$ cat src/rtl/seg_scan_ctrl.sv
// seg_scan_ctrl: multiplexed 7-segment scan controller with frame-aligned
// double buffering and per-slot PWM brightness.
module seg_scan_ctrl #(
    parameter int NUM_DIGITS  = 8,
    parameter int REFRESH_DIV = 100000
) (
    input  logic                    clkin,
    input  logic                    reset,
    input  logic [4*NUM_DIGITS-1:0] digits_in,
    input  logic [NUM_DIGITS-1:0]   dp_in,
    input  logic                    load,
    input  logic [NUM_DIGITS-1:0]   digit_en,
    input  logic [3:0]              brightness,
    output logic [NUM_DIGITS-1:0]   anode,
    output logic [7:0]              cathode,
    output logic [3:0]              slot_idx,
    output logic                    frame_start
);
    localparam int PW = $clog2(REFRESH_DIV);
    localparam int SW = $clog2(NUM_DIGITS);
    localparam int LW = PW + 5;

    logic [PW-1:0]           r_presc;
    logic [3:0]              r_slot;
    logic [3:0]              r_bright;
    logic [4*NUM_DIGITS-1:0] r_disp;
    logic [NUM_DIGITS-1:0]   r_disp_dp;
    logic [4*NUM_DIGITS-1:0] r_pend;
    logic [NUM_DIGITS-1:0]   r_pend_dp;
    logic                    r_pend_valid;
    logic                    r_frame;
    logic [NUM_DIGITS-1:0]   r_anode;
    logic [7:0]              r_cathode;

    logic          w_tick;
    logic          w_wrap;
    logic [SW-1:0] w_sel;
    logic [3:0]    w_nib;
    logic [LW-1:0] w_prod;
    logic [LW-1:0] w_on_limit;
    logic          w_active;
    logic [6:0]    w_seg;

    assign w_tick     = r_presc == PW'(REFRESH_DIV - 1);
    assign w_wrap     = w_tick && (r_slot == 4'(NUM_DIGITS - 1));
    assign w_sel      = r_slot[SW-1:0];
    assign w_nib      = r_disp[{w_sel, 2'b00} +: 4];
    // Sized so (15+1)*REFRESH_DIV never overflows before the shift.
    assign w_prod     = LW'({1'b0, r_bright} + 5'd1) * LW'(REFRESH_DIV);
    assign w_on_limit = w_prod >> 4;
    assign w_active   = (r_presc != '0) && (LW'(r_presc) < w_on_limit) && digit_en[w_sel];

    // Active-low {g,f,e,d,c,b,a}.
    always_comb begin
        w_seg = 7'h7F;
        case (w_nib)
            4'h0: w_seg = 7'h40;
            4'h1: w_seg = 7'h79;
            4'h2: w_seg = 7'h24;
            4'h3: w_seg = 7'h30;
            4'h4: w_seg = 7'h19;
            4'h5: w_seg = 7'h12;
            4'h6: w_seg = 7'h02;
            4'h7: w_seg = 7'h78;
            4'h8: w_seg = 7'h00;
            4'h9: w_seg = 7'h10;
            4'hA: w_seg = 7'h08;
            4'hB: w_seg = 7'h03;
            4'hC: w_seg = 7'h46;
            4'hD: w_seg = 7'h21;
            4'hE: w_seg = 7'h06;
            4'hF: w_seg = 7'h0E;
            default: w_seg = 7'h7F;
        endcase
    end

    always_ff @(posedge clkin) begin
        if (!reset) begin
            r_presc      <= '0;
            r_slot       <= '0;
            r_bright     <= '0;
            r_disp       <= '0;
            r_disp_dp    <= '0;
            r_pend       <= '0;
            r_pend_dp    <= '0;
            r_pend_valid <= 1'b0;
            r_frame      <= 1'b0;
            r_anode      <= '1;
            r_cathode    <= 8'hFF;
        end else begin
            r_presc <= w_tick ? '0 : r_presc + 1'b1;
            if (w_tick)
                r_slot <= w_wrap ? '0 : r_slot + 4'd1;
            r_frame <= w_wrap;
            if (r_presc == '0)
                r_bright <= brightness;
            // Display only changes on the frame wrap, so a frame never tears.
            if (w_wrap && load) begin
                r_disp       <= digits_in;
                r_disp_dp    <= dp_in;
                r_pend_valid <= 1'b0;
            end else if (load) begin
                r_pend       <= digits_in;
                r_pend_dp    <= dp_in;
                r_pend_valid <= 1'b1;
            end else if (w_wrap && r_pend_valid) begin
                r_disp       <= r_pend;
                r_disp_dp    <= r_pend_dp;
                r_pend_valid <= 1'b0;
            end
            r_anode   <= w_active ? ~(NUM_DIGITS'(1) << w_sel) : '1;
            r_cathode <= w_active ? {~r_disp_dp[w_sel], w_seg} : 8'hFF;
        end
    end

    assign anode       = r_anode;
    assign cathode     = r_cathode;
    assign slot_idx    = r_slot;
    assign frame_start = r_frame;
endmodule
$ cat config.mk
export PLATFORM = asap7
export DESIGN_NAME = seg_scan_ctrl
export DESIGN_NICKNAME = d
export VERILOG_FILES = /design/src/rtl/seg_scan_ctrl.sv
export SDC_FILE = /design/constraint.sdc
export NUM_CORES = 1
export LEC_CHECK = 0
export ABC_AREA = 1
export BUFFER_PORTS_ARGS = -buffer_cell BUFx2_ASAP7_75t_R
export CAP_MARGIN = 20
export CORE_ASPECT_RATIO = 0.8
export CORE_UTILIZATION = 64
export CORNER = TC
export CTS_BUF_LIST = BUFx4_ASAP7_75t_R BUFx8_ASAP7_75t_R
export CTS_CLUSTER_SIZE = 20
export DETAILED_ROUTE_END_ITERATION = 10
export PLACE_DENSITY = 0.91
export SETUP_SLACK_MARGIN = 50.0
export SLEW_MARGIN = 10
export SYNTH_ARGS = -nofsm -noshare
export SYNTH_HDL_FRONTEND = slang
export SYNTH_SLANG_ARGS = --single-unit
$ cat constraint.sdc
# times in ps, capacitances in fF
create_clock -name clkin -period 1160 [get_ports clkin]
set_clock_uncertainty 5 [all_clocks]
set_input_delay 116 -clock clkin [delete_from_list [all_inputs] [get_ports clkin]]
set_output_delay 116 -clock clkin [all_outputs]
set_load 1 [all_outputs]
==> qor.csv, run 1 <==
metric,value,unit
status,completed,
pin_count,76,
die_h,13.1,um
netlist.area_leader.share,36.6,%
synth_xor_area_share,1.81,%
fillers,664,
grt.overflow.total,0,
power.switching,0.0000837,W
post_cts_resized,0,
holdBufCountCts,0,
crit_slowest_cell,AND2x2,
drc_errors,0,
crit_chain,"INVx1, AND3x1, AND4x1, AND3x1, NAND2x1, NOR2x1, AND3x1, AND2x2, INVx2, AO21x1, AOI21x1",
cap_violations,0,
switching_share,29.0,%
core_area,149,um^2
p_comb_share,15.3,%
cp.arrival,650,ps
synth_area_leaders,"DFFHQNx1 (37%), AOI21x1 (12%), AO21x1 (8.8%)",
p_clk_share,38.0,%
synth-compound-area-share,34.4,%
async_flop_share,0,%
groute.usage.overall,10.9,%
peakVddDrop,1200,uV
place_area,102,um^2
ys.warnings.count,2,
finalSetupViolations,0,
syn_nets,860,
leakagePower,92.1,nW
antenna_cells,0,
cp.required,1213,ps
max_freq,1670,MHz
startpoint_type,flip-flop,
row_count,40,
synthToLayoutAreaGrowth,9.06,%
port_buffers,75,
synthCells,805,
numCtsBuffers,17,
hold_viol_final,0,
hpwl,1.29,mm
dr.pass1.iters,4,
final_util,72.0,%
seqPwrFrac,46.7,%
vias_per_cell,7.29,
synth_comb_area_leader,compound AO/OA/AOI/OAI gates,
netlist_area,98.1,um^2
num_vias,6892,
crit_top_cell,AND3x1,
avgSynthCellArea,0.122,um^2
p_int,0.000205,W
cts_root_buf,BUFx4,
yosysSeqAreaShare,36.6,%
yosys.area_share.adder,0.267,%
end_kind,flip-flop,
period_needed,597,ps
multi_input_area,51.6,um^2
yosysUniqueCellTypes,34,
synth_seq_cells,123,
grt_max_degree,82,
nets,907,
wire_per_inst,1.89,um
rsz0062_at_grt,false,
grt_pass1_wl,2.94,mm
cts_tree,built,
relSlewSlack,19.1,%
grt_pass1_vias,6395,
globalplace.congestion,0.565,
cts_buffer_depth,2,
period_share,51.5,%
synth-simple-area-share,16.1,%
cpPeakStageDelay,120,ps
die_x,15.8,um
yosys.area.top_type,DFFHQNx1,
stdcell_area,107,um^2
dieArea,207,um^2
htreeDepth,4,
clkLatencyLatePin,79,ps
cts_setup_buffers,0,
synth_ff_type,DFFHQNx1,
maxSlewViolCount,0,
path_class,reg -> reg,
totalWireLength,1.79,mm
initial_core_util,66.0,%
tightest_slew,259,ps
setup_tns,0,ps
clock-sinks,123,
ant_nets,0,
clkTransAtPathRegs,16,ps
cp_max_fo,41,
drtIter0Drc,116,
drive_above_1_share,21.3,%
seq_area,35.9,um^2
p_per_area,2700,nW/um^2
hp-class,reg -> reg,
through the flow:
stage / setup WS (ps) / power, W / std cells / hold slack (ps)
floorplan: 768 / 0.000177 / 805 / 44.8
global placement: 537 / 0.000181 / 911 / 45.8
detailed placement: 520 / 0.000182 / 911 / 46.4
CTS: 509 / 0.000289 / 943 / 46.4
global route: 538 / 0.000296 / 945 / 47.4
finish: 563 / 0.000289 / 945 / 46.2
critical path, delay by kind of cell (launching register included):
kind	cells	cell delay, ps
simple gates	7	279
buf+inv	2	149
compound gates	2	66
flops	1	61
layout make-up:
type	instances	share of cell area, %
flip-flops and latches	123	33.5
multi-input cells	484	48.2
clock buffers	18	2.87
well taps	80	2.18
inverters	147	6.13
repair buffers	79	5.82
clock inverters	14	1.28
power groups by stage:
stage	Combinational, W	Sequential, W	Clock (W)
global placement	0.0000427	0.000139	0
floorplan	0.0000404	0.000137	0
finish	0.0000442	0.000135	0.000110
global route	0.0000462	0.000135	0.000115
detailed placement	0.0000435	0.000139	0
CTS	0.0000437	0.000135	0.000110
metal layers:
layer,up-vias,track usage [%],wire length (um)
M1,2761,-,-
M3,412,21.4,864
M7,-,0,0
M2,3657,25.4,676
M4,62,3.60,196
M6,0,0,0
M5,0,2.84,49
cell usage in the layout (no fill, tap or decap), drive strengths merged:
master | Yosys | final
NAND2 | 66 | 66
AOI221 | 2 | 2
NOR3 | 1 | 1
OA211 | 7 | 7
NOR2 | 40 | 40
CKINVDC | 0 | 1
AOI21 | 97 | 97
AO22 | 58 | 58
OR3 | 6 | 6
OA21 | 17 | 17
MAJ | 2 | 2
NAND3 | 5 | 5
AOI22 | 4 | 4
AND2 | 14 | 14
AND3 | 28 | 28
OR2 | 1 | 1
AND5 | 1 | 1
DFFHQN | 123 | 123
AO221 | 5 | 5
OAI21 | 16 | 16
BUF | 51 | 97
OR4 | 2 | 2
XOR2 | 10 | 10
AND4 | 2 | 2
AO21 | 99 | 99
XNOR2 | 1 | 1
INV | 147 | 160
synthesized netlist by cell type, types with 2 or more instances:
cell type	n
NAND2x2	11
AO21x1	99
BUFx6f	3
INVx2	4
NOR2x2	2
XOR2x2	10
INVx1	142
NOR2x1	38
OAI21x1	16
AND4x1	2
AO221x1	5
OA21x2	17
AOI221x1	2
OR3x1	6
OR4x1	2
NAND2x1	55
BUFx2	45
AND3x1	27
AOI22x1	4
AND2x2	14
DFFHQNx1	123
AOI21x1	97
OA211x2	7
AO22x1	58
BUFx3	2
MAJx2	2
NAND3x1	5
logic make-up after synthesis:
logic type / after synthesis
simple gates: 166
compound gates: 305
fa+ha+maj: 2
buf+inv: 198
xor+xnor: 11
flops: 123
flip-flops by register name, indices dropped and copies added, names as in the netlist, 4 cells and up:
register,cells
r_pend_dp,8
slot_idx,4
anode,8
cathode,8
r_pend,32
r_disp_dp,8
r_presc,17
r_bright,4
r_disp,32
worst paths after layout:
check / startpoint / to / slack [ps] / depth (start not counted)
worst max-delay path: r_presc[15] / r_disp[26] / 563 / 11
worst max register to register: r_presc[15] / r_disp[26] / 563 / 11
worst min-delay path: r_pend[1] / r_pend[1] / 46 / 1
worst min register to register: r_pend[1] / r_pend[1] / 46 / 1
(Power assumes the default switching activity.)
==> run 2: changes to the inputs <==
- CORE_UTILIZATION: 64 -> 55
- PLACE_DENSITY: 0.91 -> 0.84
- clock period: 1160 -> 520 ps (I/O delays scaled with it)
==> run 2 against run 1 <==
  * Via count down 1.9%
  * Final area is 0.93% higher
  * Non-clock buffer count rose by 15
  * Critical endpoint is now anode[2]
  * Hold slack got worse by 42 ps
  * Largest power group unchanged
  * Register-to-register slack got worse by 490 ps
  * Die area up 14%
==> qor.csv, run 2 (synthesis gave the netlist of run 1 again) <==
metric,value,unit,change
r2r_end,anode[2],,
p_per_area,6020,nW/um^2,+120%
cp.arrival,499,ps,-151 ps
crit_start,r_bright[1],,
r2r_start,r_bright[1],,
globalplace.congestion,0.589,,+4.1%
dieArea,236,um^2,+14%
power.switching,0.000179,W,+110%
ant_nets,0,,unchanged
cts_root_buf,BUFx4,,
nets,922,,+1.7%
clkTransAtPathRegs,17,ps,about the same
final_cell_mix,"INVx1 (140), DFFHQNx1 (123), AO21x1 (99), AOI21x1 (97), BUFx2 (82)",,
tightest_slew,202,ps,-57.0 ps
clock-sinks,123,,unchanged
die_h,13.9,um,+6.7%
post_cts_resized,0,,unchanged
relSlewSlack,36.9,%,+18 points
fin_ws,76.9,ps,-486 ps
vias_per_cell,7.00,,-4.0%
dr.pass1.iters,4,,unchanged
maxSlewViolCount,0,,unchanged
grt_max_degree,81,,-1.2%
num_vias,6760,,-1.9%
rsz0062_at_grt,false,,
drtIter0Drc,156,,+34%
hpwl,1.25,mm,-3.2%
totalWireLength,1.78,mm,-0.67%
final_util,62.4,%,-9.5 points
place_area,103,um^2,+1.1%
port_buffers,75,,unchanged
htreeDepth,4,,unchanged
drive_above_1_share,22.5,%,+1.2 points
peakVddDrop,3040,uV,+150%
p_comb_share,15.7,%,+0.4 points
startpoint_type,flip-flop,,
pin_count,76,,unchanged
hp-class,in -> reg,,
dp_slack,78.3,ps,-442 ps
finalSetupViolations,0,,unchanged
p_int,0.000471,W,+130%
r2r_setup_slack,77,ps,-486 ps
cts_tree,built,,
cp.required,576,ps,-637 ps
seqPwrFrac,45.9,%,-0.8 points
worst_r2r_path_depth,15,,+4
final_common_cell,INVx1,,
period_needed,443,ps,-154 ps
p_clk_share,38.4,%,+0.4 points
setup_tns,0,ps,unchanged
max_freq,2260,MHz,+35%
cap_violations,0,,unchanged
groute.usage.overall,9.37,%,-1.5 points
core_area,173,um^2,+16%
clkLatencyLatePin,78,ps,about the same
fillers,861,,+30%
grt_pass1_vias,6137,,-4.0%
die_x,16.9,um,+6.9%
numCtsBuffers,17,,unchanged
drc_errors,0,,unchanged
hold_viol_final,0,,unchanged
period_share,85.2,%,+34 points
multi_input_area,51.6,um^2,unchanged
cp_max_fo,16,,-61%
row_count,43,,+7.5%
switching_share,27.6,%,-1.4 points
antenna_cells,0,,unchanged
status,completed,,
seq_area,35.9,um^2,unchanged
fin_cells,966,,+2.2%
dpl.cell_count,927,,+1.8%
cts_buffer_depth,2,,unchanged
end_kind,flip-flop,,
initial_core_util,56.7,%,-9.3 points
wire_per_inst,1.84,um,-2.8%
path_class,reg -> reg,,
reg_top3,"r_disp (32), r_pend (32), r_presc (17)",,
grt_pass1_wl,2.89,mm,-1.5%
leakagePower,93.6,nW,+1.7%
cts_setup_buffers,0,,unchanged
synthToLayoutAreaGrowth,10.1,%,
holdBufCountCts,3,,+3
endpoint,anode[2],,
grt.overflow.total,0,,unchanged
stdcell_area,108,um^2,+0.93%
run 2: worst min-delay path by stage:
stage | start | endpoint | slack, ps | cells past startpoint
after floorplan | r_pend[0] | r_pend[0] | 45 | 1
after global placement | r_pend[10] | r_pend[10] | 46 | 1
after detailed placement | r_pend_dp[2] | r_pend_dp[2] | 46 | 1
after CTS | brightness[1] | r_bright[1] | 0.006 | 2
after global routing | digits_in[26] | r_pend[26] | 0.3 | 4
final | digits_in[24] | r_pend[24] | 4 | 4
run 2: cell type report:
class,instances,area share [%]
Clock inverter,11,0.769
Timing Repair Buffer,94,6.61
Inverter,147,6.06
Multi-Input combinational cell,484,47.8
Sequential cell,123,33.2
Tap cell,86,2.32
Clock buffer,21,3.27
run 2: per-stage QoR:
stage / power (W) / hold WS (ps)
after detailed placement: 0.000408 / 46.3
after global routing: 0.000667 / 0.341
after global placement: 0.000407 / 45.7
after floorplan: 0.000394 / 44.8
final: 0.000650 / 3.86
after CTS: 0.000651 / 0.00599
run 2: layer usage:
metal  up-vias  track usage, %  routed length, um
M1        2791               -                  -
M2        3553            23.9                754
M3         370            16.5                781
M4          46            3.61                194
M5           0            2.13                 44
M6           0               0                  0
M7           -               0                  0
run 2: worst max-delay path: stages (launching register included):
cell and delay, ps:
DFFHQNx1 96, NOR2x2 37, NAND2x1 20, NOR2x1 23, NOR2x1 21, XOR2x2 33
NOR2x1 19, NOR2x1 17, NAND2x1 15, OAI21x1 15, OAI21x1 14, AOI21x1 11
OAI21x1 14, AOI21x1 11, BUFx3 46, NAND2x1 23
run 2: power groups by stage:
stage	sequential, W	clock [W]	combinational, W
after floorplan	0.000304	0	0.0000900
after global placement	0.000307	0	0.000100
after detailed placement	0.000307	0	0.000101
after CTS	0.000298	0.000251	0.000102
after global routing	0.000298	0.000262	0.000107
final	0.000298	0.000250	0.000102
